## src/rtl/wm_pkg.sv

```systemverilog
// rtl/wm_pkg.sv - shared appliance phase encoding and default duration widths
package wm_pkg;

    localparam int PW_DEF = 5;
    localparam int TW_DEF = 8;

    typedef enum logic [2:0] {
        PH_IDLE  = 3'd0,
        PH_WASH  = 3'd1,
        PH_RINSE = 3'd2,
        PH_SPIN  = 3'd3,
        PH_DONE  = 3'd4
    } phase_t;

endpackage

```

## src/rtl/wm_min_prescaler.sv

```systemverilog
// rtl/wm_min_prescaler.sv - divides tick_en strobes down to one pulse per minute
module wm_min_prescaler
    import wm_pkg::*;
#(
    parameter int TICKS_PER_MIN = 60
) (
    input  logic clk,
    input  logic rst,
    input  logic tick_en,
    input  logic en,
    input  logic clr,
    output logic minute_pulse
);

    localparam logic [7:0] LAST = 8'(TICKS_PER_MIN - 1);

    logic [7:0] cnt;

    // Pulse on the tick that completes a minute; the counter wraps on that same edge.
    assign minute_pulse = tick_en && en && (cnt == LAST);

    // Count enabled ticks; holding en low freezes the count instead of clearing it.
    always_ff @(posedge clk) begin
        if (rst || clr) begin
            cnt <= 8'd0;
        end else if (tick_en && en) begin
            cnt <= (cnt == LAST) ? 8'd0 : cnt + 8'd1;
        end
    end

endmodule

```

## src/rtl/wm_cycle_runner.sv

```systemverilog
// rtl/wm_cycle_runner.sv - sequences wash, rinse and spin from latched durations
module wm_cycle_runner
    import wm_pkg::*;
#(
    parameter int TICKS_PER_MIN = 60,
    parameter int PW            = PW_DEF,
    parameter int TW            = TW_DEF
) (
    input  logic          clk,
    input  logic          rst,
    input  logic          tick_en,
    input  logic          start,
    input  logic          abort,
    input  logic          pause,
    input  logic [PW-1:0] wash_t,
    input  logic [PW-1:0] rinse_t,
    input  logic [PW-1:0] spin_t,
    output logic [2:0]    phase,
    output logic [PW-1:0] rem_phase,
    output logic [TW-1:0] rem_total,
    output logic          motor_on,
    output logic          spin_fast,
    output logic          busy,
    output logic          done
);

    localparam logic [PW-1:0] ONE_MIN = {{(PW-1){1'b0}}, 1'b1};

    phase_t        phase_q, phase_n;
    logic [PW-1:0] rem_phase_q, rem_phase_n;
    logic [TW-1:0] rem_total_q, rem_total_n;
    logic [PW-1:0] wash_q, wash_n, rinse_q, rinse_n, spin_q, spin_n;
    logic          done_q, done_n;
    logic          running, start_acc, minute_pulse;
    logic [TW-1:0] sum_in;
    phase_t        first_ph, adv_ph;

    function automatic logic [TW-1:0] widen(input logic [PW-1:0] v);
        return {{(TW-PW){1'b0}}, v};
    endfunction

    // First phase after cur (in wash, rinse, spin order) whose duration is nonzero.
    function automatic phase_t next_after(input phase_t cur, input logic [PW-1:0] w,
                                          input logic [PW-1:0] r, input logic [PW-1:0] s);
        phase_t nxt;
        nxt = PH_DONE;
        if (cur == PH_IDLE && w != '0)
            nxt = PH_WASH;
        else if ((cur == PH_IDLE || cur == PH_WASH) && r != '0)
            nxt = PH_RINSE;
        else if ((cur == PH_IDLE || cur == PH_WASH || cur == PH_RINSE) && s != '0)
            nxt = PH_SPIN;
        return nxt;
    endfunction

    function automatic logic [PW-1:0] dur_of(input phase_t ph, input logic [PW-1:0] w,
                                             input logic [PW-1:0] r, input logic [PW-1:0] s);
        logic [PW-1:0] d;
        case (ph)
            PH_WASH:  d = w;
            PH_RINSE: d = r;
            PH_SPIN:  d = s;
            default:  d = '0;
        endcase
        return d;
    endfunction

    assign running   = (phase_q == PH_WASH) || (phase_q == PH_RINSE) || (phase_q == PH_SPIN);
    assign sum_in    = widen(wash_t) + widen(rinse_t) + widen(spin_t);
    assign first_ph  = next_after(PH_IDLE, wash_t, rinse_t, spin_t);
    assign adv_ph    = next_after(phase_q, wash_q, rinse_q, spin_q);
    assign start_acc = !abort && start && (phase_q == PH_IDLE || phase_q == PH_DONE)
                       && (sum_in != '0);

    wm_min_prescaler #(
        .TICKS_PER_MIN(TICKS_PER_MIN)
    ) u_prescaler (
        .clk          (clk),
        .rst          (rst),
        .tick_en      (tick_en),
        .en           (running && !pause),
        .clr          (abort || start_acc),
        .minute_pulse (minute_pulse)
    );

    // Next-state: abort beats start, start beats minute timing.
    always_comb begin
        phase_n     = phase_q;
        rem_phase_n = rem_phase_q;
        rem_total_n = rem_total_q;
        wash_n      = wash_q;
        rinse_n     = rinse_q;
        spin_n      = spin_q;
        done_n      = 1'b0;
        if (abort) begin
            if (phase_q != PH_IDLE) begin
                phase_n     = PH_IDLE;
                rem_phase_n = '0;
                rem_total_n = '0;
            end
        end else if (start_acc) begin
            wash_n      = wash_t;
            rinse_n     = rinse_t;
            spin_n      = spin_t;
            phase_n     = first_ph;
            rem_phase_n = dur_of(first_ph, wash_t, rinse_t, spin_t);
            rem_total_n = sum_in;
        end else if (minute_pulse) begin
            rem_total_n = (rem_total_q != '0) ? rem_total_q - 1'b1 : '0;
            if (rem_phase_q <= ONE_MIN) begin
                if (adv_ph == PH_DONE) begin
                    phase_n     = PH_DONE;
                    rem_phase_n = '0;
                    rem_total_n = '0;
                    done_n      = 1'b1;
                end else begin
                    phase_n     = adv_ph;
                    rem_phase_n = dur_of(adv_ph, wash_q, rinse_q, spin_q);
                end
            end else begin
                rem_phase_n = rem_phase_q - 1'b1;
            end
        end
    end

    // State register with synchronous reset.
    always_ff @(posedge clk) begin
        if (rst) begin
            phase_q     <= PH_IDLE;
            rem_phase_q <= '0;
            rem_total_q <= '0;
            wash_q      <= '0;
            rinse_q     <= '0;
            spin_q      <= '0;
            done_q      <= 1'b0;
        end else begin
            phase_q     <= phase_n;
            rem_phase_q <= rem_phase_n;
            rem_total_q <= rem_total_n;
            wash_q      <= wash_n;
            rinse_q     <= rinse_n;
            spin_q      <= spin_n;
            done_q      <= done_n;
        end
    end

    assign phase     = phase_q;
    assign rem_phase = rem_phase_q;
    assign rem_total = rem_total_q;
    assign busy      = running;
    assign motor_on  = running && !pause;
    assign spin_fast = (phase_q == PH_SPIN) && !pause;
    assign done      = done_q;

endmodule

```

## config.mk

```make
export PLATFORM = asap7
export DESIGN_NAME = wm_cycle_runner
export DESIGN_NICKNAME = d
export VERILOG_FILES = /design/src/rtl/wm_pkg.sv /design/src/rtl/wm_min_prescaler.sv /design/src/rtl/wm_cycle_runner.sv
export SDC_FILE = /design/constraint.sdc
export NUM_CORES = 1
export LEC_CHECK = 0
export BUFFER_PORTS_ARGS = -buffer_cell BUFx2_ASAP7_75t_R
export CORE_UTILIZATION = 60
export CORNER = BC
export DETAILED_ROUTE_END_ITERATION = 6
export GPL_ROUTABILITY_DRIVEN = 0
export PLACE_DENSITY = 0.89
export SKIP_CTS_REPAIR_TIMING = 1
export SYNTH_ARGS = -nofsm -noshare
export SYNTH_HDL_FRONTEND = slang
export SYNTH_SLANG_ARGS = --single-unit
```

## constraint.sdc

```tcl
# times in ps, capacitances in fF
create_clock -name clk -period 730 [get_ports clk]
set_input_delay 73 -clock clk [delete_from_list [all_inputs] [get_ports clk]]
set_output_delay 73 -clock clk [all_outputs]
set_load 2 [all_outputs]
```

==> results of run 1 <==
==> cells by family after synthesis <==
family | Yosys count | synth area share [%]
AND/OR/NAND/NOR | 106 | 26.20
AO/OA/AOI/OAI | 87 | 25.71
buffers and inverters | 61 | 8.885
flip-flops | 40 | 30.25
XOR/XNOR | 11 | 4.575
adder cells (fa/ha/maj) | 9 | 4.386
==> power by group through the flow <==
stage | clock network (mW) | logic (mW) | registers (mW)
floorplan | 0 | 0.0761 | 0.0958
global placement | 0 | 0.0830 | 0.0981
detailed placement | 0 | 0.0834 | 0.0982
CTS | 0.0393 | 0.0837 | 0.0949
global route | 0.0418 | 0.0876 | 0.0954
finish | 0.0394 | 0.0843 | 0.0950
==> synth_stat cells (9+ instances only) <==
library cell and number:
AND3x1 18, AO21x1 19, AO32x1 12, BUFx2 9
DFFHQNx1 40, INVx1 44, NAND2x1 26, OA211x2 20
OA21x2 13, OR3x1 12
==> metal layers <==
metal / vias to the layer above / GRT usage (%)
M7: - / 0
M6: 0 / 0
M5: 0 / 2.809
M4: 29 / 2.653
M3: 240 / 19.33
M2: 1628 / 21.91
M1: 1165 / -
==> critical path, stage by stage <==
cell    delay, ps
BUFx2          13
INVx1          16
FAx1           70
MAJx2          37
MAJx2          19
INVx1           9
FAx1           18
XOR2x2         29
AO32x1         17
AO32x1         17
==> per-stage QoR <==
| stage | instances | utilization, % | instance area [sq um] | worst slack (ps) |
|---|---|---|---|---|
| 6_report | 404 | 68.10 | 42.33 | 442.4 |
| 5_1_grt | 404 | 68.10 | 42.33 | 429.1 |
| 4_1_cts | 404 | 68.10 | 42.33 | 441.0 |
| 3_5_place_dp | 397 | 67.28 | 41.82 | 397.7 |
| 3_3_place_gp | 397 | 67.28 | 41.82 | 401.2 |
| 2_1_floorplan | 314 | - | 38.56 | 425.1 |
==> path summary, 6_finish.rpt <==
kind	cells past startpoint	end
max reg2reg	7	phase[0]
max	10	rem_total[5]
min reg2reg	1	rem_total[7]
min	1	rem_total[7]
==> placed cells by master, fill, tap and decap left out, types with 2 or more instances in the layout <==
master	count
BUFx2	45
INVx1	44
DFFHQNx1	40
NAND2x1	26
OA211x2	20
AO21x1	19
AND3x1	18
OA21x2	13
OR3x1	12
AO32x1	12
AND2x2	8
OR2x2	8
OAI21x1	8
NOR2x1	7
FAx1	7
XNOR2x2	6
OR4x1	5
AND4x1	5
AND5x1	5
AOI21x1	5
XOR2x2	5
OR5x1	4
MAJx2	2
NOR3x1	2
AO33x2	2
AOI211x1	2
INVx3	2
==> sequential cells by signal (all words and copies together) (netlist names) <==
signal and flops:
u_prescaler.cnt 8, rem_phase 5, done 1, wash_q 5
rem_total 8, phase 3, rinse_q 5, spin_q 5
==> layout make-up <==
type | count | share of cell area, %
Timing Repair Buffer | 41 | 7.096
Clock inverter | 2 | 0.3445
Tap cell | 58 | 3.996
Inverter | 45 | 4.685
Multi-Input combinational cell | 213 | 55.46
Clock buffer | 5 | 0.8612
Sequential cell | 40 | 27.56
==> summary.txt, run 1 <==
Timing
  – Max Clk Rate: 3477 MHz
  – WHS: roughly 43 ps
  – Slew headroom: 68.03%
  – Tmin final: 287.6 ps
  – Clock skew: 3.490 ps
  – Setup Total Neg Slack: 0 ps
  – Worst Tran Pin Value: 102.3 ps
  – Hold Vio Cnt, Final: 0
  – Final setup violation count: 0
  – Max-slew violations: 0
  – RSZ-0062 raised after global routing: no
  – Period utilization: 39.40%

Global routing
  – Largest net degree at the start of global routing: 42
  – Total gr overflow: 0
  – Number of global-route vias before repair: 2790
  – First-pass GRT wire length: between 1000 and 1500 um
  – Gr usage total: under 10%

Pwr
  – Total Power: 218.7 uW
  – Clk pwr share: 18.0%
  – Seq pwr share: a little over two fifths
  – P_sw: about 76 uW
  – Combinational Power Share: 38.6%
  – Leak: around 27 nW
  – Power Density: 5166 mW/mm^2
  – Switching Fraction: 34.80%
  – Maximum vdd drop: 0.001329 V
  – Internal power: 142.5 uW

Worst setup path
  – Critical path arrival: 318 ps
  – Crit. End Element: flip-flop
  – Critical Path Source: wash_t[2]
  – CP Class: primary input to flip-flop
  – Worst reg-to-reg setup slack: between 400 and 500 ps
  – Reg-to-Reg Start: phase[1]
  – CP required: 761 ps
  – Startpoint Class: primary input
  – Worst-path fanout max: 3

Route
  – DRC viols: 0
  – Via count: 3062
  – M4 WL: 93 um
  – DRT iter0 DRCs: 66
  – Final WL: between 700 and 800 um
  – Detailed Routing Iterations Pass 1: 3
  – DRT M2 WL: around 280 um
  – M3 Routed Length: about 360 um
  – Top Layer Used: M5
  – Avg WL per Cell: 1.881 um
  – Vias per std cell: 7.579
  – Routed Antenna Nets: 0

Floorplanning
  – Initial Util: 62.04%
  – Die ar.: 100.3 sq um
  – Site row count: 29
  – Die Width: 10.02 um
  – Core box area: 62.15 sq um
  – DIE HEIGHT: approximately 10 um
  – Boundary pin count: 41

Clock tree
  – Latest clock arrival within the worst-skew pair: 40 ps
  – Reg clk slew, reported paths: ~27 ps
  – # clock sinks: 40
  – Number of buffers created by CTS: 5
  – Clock H-tree levels: 2
  – Clock Tree Root: BUFx2
  – CTS tree: built
  – Max Buffers Root-to-Sink: 2

Finish
  – Fillcell total: around 350
  – # diodes: 0
  – Reg area: approximately 12 sq um
  – Area grow syn2layout: 9.754%
  – Area of the multi-input gates: about 23 sq um
  – Ratio of cells with drive above 1 in the final layout: 35.26%
  – Final nets: 374

Yosys
  – Ranking of synthesized cells by area: DFFHQNx1, OA211x2, NAND2x1
  – Fraction of registers with async set/reset: 0%
  – Synth top area share: 30.25%
  – Yosys top cell by area: DFFHQNx1
  – Synth Cell Area: 38.56 sq um
  – Register bit total from synthesis: 40
  – Syn Nets: around 340
  – Mean Syn Cell Area: approximately 0.12 sq um
  – Cell variety after synth: between 40 and 50
  – Synth warn: 1
  – Cells after Synth: 314
  – Synth Flop Type: DFFHQNx1
  – Sequential share of the synthesized area: 30.25%

Placement
  – Count of buffers from port buffering: 40
  – Hpwl dp: 596.1 um

Status
  – Outcome: complete, no violations

Run
  – Total of max-cap violations: 0

Hold path
  – Hold path start: rem_total[7]
  – Worst hold path class: flip-flop to flip-flop
Note: power is estimated with default switching activity, not from simulation.
==> run 2: changes to the inputs <==
--- a/config.mk
+++ b/config.mk
@@ -6,11 +6,11 @@
 export NUM_CORES = 1
 export LEC_CHECK = 0
 export BUFFER_PORTS_ARGS = -buffer_cell BUFx2_ASAP7_75t_R
-export CORE_UTILIZATION = 60
+export CORE_UTILIZATION = 53
 export CORNER = BC
 export DETAILED_ROUTE_END_ITERATION = 6
 export GPL_ROUTABILITY_DRIVEN = 0
-export PLACE_DENSITY = 0.89
+export PLACE_DENSITY = 0.84
 export SKIP_CTS_REPAIR_TIMING = 1
 export SYNTH_ARGS = -nofsm -noshare
 export SYNTH_HDL_FRONTEND = slang
==> constraint.sdc (replaced) <==
# times in ps, capacitances in fF
create_clock -name clk -period 240 [get_ports clk]
set_input_delay 24 -clock clk [delete_from_list [all_inputs] [get_ports clk]]
set_output_delay 24 -clock clk [all_outputs]
set_load 2 [all_outputs]
==> summary.txt, run 2 (synthesis gave the netlist of run 1 again) <==
Status
  – Outcome: complete, no violations

Route
  – Vias per std cell: 7.346 (-3.1%)
  – Avg WL per Cell: 1.888 um (+0.34%)
  – DRT iter0 DRCs: 71 (+7.6%)
  – Routed Antenna Nets: 0 (unchanged)
  – Detailed Routing Iterations Pass 1: 4 (+1)
  – Final WL: 823 um (+8.3%)
  – DRC viols: 0 (unchanged)
  – Via count: 3203 (+4.6%)

Timing
  – Max-slew violations: 0 (unchanged)
  – Final setup violation count: 0 (unchanged)
  – Clock skew: 4.071 ps (+0.5807 ps)
  – Worst Tran Pin Value: 88.09 ps (-14.21 ps)
  – Hold Vio Cnt, Final: 0 (unchanged)
  – WHS: 4.369 ps (-38.33 ps)
  – Setup Total Neg Slack: 0 ps (unchanged)
  – Final setup margin: 15.66 ps (-426.7 ps)
  – Max Clk Rate: about 4500 MHz
  – Tmin final: roughly 220 ps
  – Slew headroom: 72.47% (+4.4 points)
  – RSZ-0062 raised after global routing: no
  – Period utilization: 93.48%

Global routing
  – Largest net degree at the start of global routing: 22 (-48%)
  – Total gr overflow: 0 (unchanged)
  – Number of global-route vias before repair: 2909 (+4.3%)
  – First-pass GRT wire length: 1346 um (+6.2%)
  – Gr usage total: 9.259% (-0.36 points)

Clock tree
  – Latest clock arrival within the worst-skew pair: 42 ps (+2 ps)
  – Max Buffers Root-to-Sink: 2 (unchanged)
  – Number of buffers created by CTS: 5 (unchanged)
  – CTS tree: built
  – # clock sinks: 40 (unchanged)
  – Clock H-tree levels: 2 (unchanged)
  – Reg clk slew, reported paths: 32 ps (+5 ps)
  – Clock Tree Root: BUFx2

Worst setup path
  – Buf/Inv on CP: 0 (-3)
  – Reg-to-Reg Start: phase[0]
  – CP Class: flip-flop to flip-flop
  – Largest stage delay, worst path: 52 ps (-18 ps)
  – Worst flop-to-flop path endpoint: rem_total[3]
  – Critical path arrival: 257 ps (-61 ps)
  – Reg2Reg Depth: 6 (-1)
  – Worst reg-to-reg setup slack: 16 ps (-427 ps)
  – Cell Chain, Critical Path: AND2x4 -> OR5x1 -> NOR3x1 -> OA21x2 -> OA21x2 -> AO32x1
  – Crit. End Element: flip-flop
  – CP required: 273 ps (-488 ps)
  – CP most frequent cell: OA21x2
  – Crit path max-delay cell type: OR5x1
  – Startpoint Class: flip-flop
  – Largest delay share family, worst path: simple AND/OR/NAND/NOR gates
  – Worst-path fanout max: 8 (+5)

Hold path
  – WHS Path Cells: 2 (+1)
  – Hold Path Sink: rinse_q[3]
  – Worst hold path class: primary input to flip-flop
  – Hold path start: rinse_t[3]

Floorplanning
  – Core box area: 70.96 sq um (+14%)
  – Initial Util: 54.35% (-7.7 points)
  – Boundary pin count: 41 (unchanged)
  – DIE HEIGHT: 10.53 um (+5.1%)
  – Die ar.: 110.9 sq um (+11%)
  – Site row count: 31 (+6.9%)
  – Die Width: 10.53 um (+5.1%)

Pwr
  – Maximum vdd drop: 0.003776 V (+180%)
  – Leak: 30.13 nW (+13%)
  – Total Power: 761.9 uW (+250%)
  – Power Density: 16690 mW/mm^2 (+220%)

Finish
  – Ratio of cells with drive above 1 in the final layout: 41.71% (+6.5 points)
  – # diodes: 0 (unchanged)
  – Area grow syn2layout: 18.37%
  – Finished Cell Area: 45.65 sq um (+7.9%)
  – Fillcell total: 369 (+4.2%)
  – Most frequent cells in the layout: BUFx2, DFFHQNx1, INVx1
  – Final Util: 64.33% (-3.8 points)
  – Final Non-Filler Cells: 436 (+7.9%)
  – Leading cell type in the layout, fill and taps excluded: BUFx2
  – Final nets: 401 (+7.2%)

Run
  – Total of max-cap violations: 0 (unchanged)

Placement
  – DP Area: 44.59 sq um (+6.6%)
  – Dpl cells: 427 (+7.6%)
  – Pre-CTS WS: -18.11 ps (-415.8 ps)
  – Count of buffers from port buffering: 40 (unchanged)
  – Hpwl dp: 657.6 um (+10%)
-- run 2: cell types whose count changed in the layout (fill, tap and decap cells not counted) --
cell | before | now
BUFx6f | 0 | 5
INVx2 | 1 | 7
BUFx24 | 0 | 1
INVx1 | 44 | 38
BUFx2 | 45 | 46
BUFx3 | 1 | 22
INVx6 | 0 | 1
INVx3 | 2 | 1
-- run 2: worst max path at each step --
stage / to / startpoint / cells past startpoint / slack [ps]
2_1_floorplan: rem_total[5] / spin_t[2] / 9 / 0.5
3_3_place_gp: rem_total[5] / spin_t[1] / 11 / -13
3_5_place_dp: rem_total[5] / wash_t[1] / 11 / -18
4_1_cts: rem_total[3] / phase[0] / 6 / 18
5_1_grt: rem_total[2] / phase[2] / 7 / 10
6_report: rem_total[3] / phase[0] / 6 / 16
-- run 2: power by group --
group          internal [mW]  switching [mW]  leakage [nW]  total, mW
Sequential             0.271          0.0140          6.55      0.285
Clock                 0.0906          0.0975         0.821      0.188
Combinational          0.149           0.140          22.8      0.289
-- run 2: per-layer routing --
layer | vias up | wire length [um] | track usage (%)
M1 | 1220 | - | -
M2 | 1728 | 299 | 20.89
M3 | 230 | 415 | 18.92
M4 | 25 | 90 | 2.976
M5 | 0 | 18 | 1.989
M6 | 0 | 0 | 0
M7 | - | 0 | 0
-- run 2: area by class of cell --
type | count | area, sq um | share of cell area [%]
Clock inverter | 2 | 0.1895 | 0.4152
Multi-Input combinational cell | 213 | 23.47 | 51.42
Sequential cell | 40 | 11.66 | 25.55
Tap cell | 62 | 1.808 | 3.960
Clock buffer | 6 | 0.8019 | 1.757
Inverter | 45 | 2.070 | 4.535
Timing Repair Buffer | 68 | 5.642 | 12.36
==> run 3: changes to the inputs <==
--- a/config.mk
+++ b/config.mk
@@ -5,8 +5,9 @@
 export SDC_FILE = /design/constraint.sdc
 export NUM_CORES = 1
 export LEC_CHECK = 0
+export ABC_AREA = 1
 export BUFFER_PORTS_ARGS = -buffer_cell BUFx2_ASAP7_75t_R
-export CORE_UTILIZATION = 53
+export CORE_UTILIZATION = 54
 export CORNER = BC
 export DETAILED_ROUTE_END_ITERATION = 6
 export GPL_ROUTABILITY_DRIVEN = 0
==> summary.txt, run 3 <==
Pwr
  – Leak: 32.98 nW (+9.5%)
  – Total Power: 768.3 uW (+0.84%)
  – Power Density: 14410 mW/mm^2 (-14%)
  – Maximum vdd drop: 0.004017 V (+6.4%)

Yosys
  – Register bit total from synthesis: 40 (unchanged)
  – Sequential share of the synthesized area: 24.73% (-5.5 points)
  – Synth Flop Type: DFFHQNx1
  – Syn Nets: 427 (+25%)
  – Synth top area share: 24.73% (-5.5 points)
  – Commonest cells post-synth: INVx1, AOI21x1, DFFHQNx1, OAI21x1, NOR2x1
  – Fraction of registers with async set/reset: 0% (unchanged)
  – Cells after Synth: 399 (+27%)
  – Ranking of synthesized cells by area: DFFHQNx1, AOI21x1, OAI21x1
  – Synth warn: 1 (unchanged)
  – Mean Syn Cell Area: 0.1182 sq um (-3.7%)
  – Count leader, synth: INVx1
  – Yosys top cell by area: DFFHQNx1
  – Cell variety after synth: 30 (-27%)
  – Synth Cell Area: 47.17 sq um (+22%)

Timing
  – Slew headroom: 70.03% (-2.4 points)
  – Final setup violation count: 0 (unchanged)
  – Worst Tran Pin Value: 95.91 ps (+7.818 ps)
  – Max-slew violations: 0 (unchanged)
  – Final setup margin: 20.56 ps (+4.906 ps)
  – RSZ-0062 raised after global routing: no
  – Setup Total Neg Slack: 0 ps (unchanged)
  – WHS: 2.473 ps (-1.895 ps)
  – Hold Vio Cnt, Final: 0 (unchanged)
  – Max Clk Rate: 4557 MHz (+2.2%)
  – Tmin final: 219.4 ps (-4.906 ps)
  – Clock skew: 3.553 ps (-0.5178 ps)
  – Period utilization: 91.43% (-2.0 points)

Worst setup path
  – Reg2Reg Depth: 8 (+2)
  – CP required: 272 ps (about the same)
  – Startpoint Class: flip-flop
  – Worst-path fanout max: 6 (-2)
  – CP Class: flip-flop to flip-flop
  – Crit. End Element: flip-flop
  – Critical path arrival: 252 ps (-6 ps)

Route
  – Routed Antenna Nets: 0 (unchanged)
  – Final WL: 855 um (+3.9%)
  – M4 WL: 74 um (-18%)
  – Via count: 3350 (+4.6%)
  – DRT iter0 DRCs: 42 (-41%)
  – DRC viols: 0 (unchanged)
  – M3 Routed Length: 453 um (+9.2%)
  – Detailed Routing Iterations Pass 1: 3 (-1)
  – DRT M2 WL: 312 um (+4.3%)
  – Vias per std cell: 6.418 (-13%)
  – Avg WL per Cell: 1.638 um (-13%)

Floorplanning
  – Site row count: 34 (+9.7%)
  – Die Width: 11.35 um (+7.7%)
  – Core box area: 85.26 sq um (+20%)
  – Initial Util: 55.32% (+0.97 points)
  – Die ar.: 128.7 sq um (+16%)
  – Boundary pin count: 41 (unchanged)
  – DIE HEIGHT: 11.35 um (+7.7%)

Status
  – Outcome: complete, no violations

Hold path
  – Worst hold path class: primary input to flip-flop
  – WHS Path Cells: 2 (unchanged)

Placement
  – Dpl cells: 512 (+20%)
  – DP Area: 52.52 sq um (+18%)
  – Count of buffers from port buffering: 40 (unchanged)
  – Hpwl dp: 727.3 um (+11%)
  – Pre-CTS WS: -3.981 ps (+14.12 ps)

Clock tree
  – Reg clk slew, reported paths: 27 ps (-5 ps)
  – Latest clock arrival within the worst-skew pair: 41 ps (about the same)
  – CTS tree: built
  – Clock H-tree levels: 2 (unchanged)
  – Number of buffers created by CTS: 5 (unchanged)
  – Clock Tree Root: BUFx2
  – # clock sinks: 40 (unchanged)
  – Max Buffers Root-to-Sink: 2 (unchanged)

Finish
  – Final Util: 62.55% (-1.8 points)
  – Final Non-Filler Cells: 522 (+20%)
  – Ratio of cells with drive above 1 in the final layout: 32.16% (-9.6 points)
  – Area grow syn2layout: 13.08%
  – Reg area: 11.66 sq um (unchanged)
  – # diodes: 0 (unchanged)
  – Fillcell total: 477 (+29%)
  – Finished Cell Area: 53.33 sq um (+17%)
  – Leading cell type in the layout, fill and taps excluded: INVx1
  – Area of the multi-input gates: 30.98 sq um (+32%)
  – Final nets: 481 (+20%)
  – Most frequent cells in the layout: INVx1, BUFx2, AOI21x1

Global routing
  – Number of global-route vias before repair: 3363 (+16%)
  – First-pass GRT wire length: 1453 um (+7.9%)
  – Largest net degree at the start of global routing: 27 (+23%)
  – Total gr overflow: 0 (unchanged)
  – Gr usage total: 8.781% (-0.48 points)

Run
  – Total of max-cap violations: 0 (unchanged)
## run 3: worst max-delay path, stage by stage (launching register included)
cell	delay [ps]
DFFHQNx1	49
AND2x2	27
NAND3x1	14
AOI21x1	21
NOR2x2	22
BUFx3	19
NAND2x2	11
INVx1	24
AND3x1	22
## run 3: per-layer routing
layer / up-vias / share of wire [%] / track usage (%)
M7: - / 0 / 0
M6: 0 / 0 / 0
M5: 0 / 1.8 / 1.666
M4: 20 / 8.7 / 2.602
M3: 147 / 53 / 19.49
M2: 1810 / 36 / 18.52
M1: 1373 / - / -
## run 3: cell families (layout without fill, tap and decap cells)
group                      count (synthesis)  after routing  share of synthesized area [%]
and+or+nand+nor                          135            135                          30.23
buffers and inverters                     85            140                          9.583
xor gates and xnor gates                  12             12                          4.080
AOI/OAI and AO/OA                        120            120                          28.35
adders and majority gates                  7              7                          3.029
DFF                                       40             40                          24.73
## run 3: worst paths after layout
path               from            endpoint  slack (ps)
min reg2reg  rinse_q[0]          rinse_q[0]          43
max reg2reg    phase[1]  u_prescaler.cnt[0]          21
min          rinse_t[4]          rinse_q[4]           2
max            phase[1]  u_prescaler.cnt[0]          21
## run 3: report_power, final
group	internal (mW)	switching, mW	total, mW
clock	0.0506	0.0867	0.137
sequential	0.272	0.0146	0.287
combinational	0.133	0.212	0.344
## run 3: final cells by class
class	instances	share of cell area (%)
multi-input combinational	274	58.09
clock buffer	7	1.121
inverter	72	6.260
sequential	40	21.87
tap	68	3.718
timing repair buffer	60	8.803
clock inverter	1	0.1367
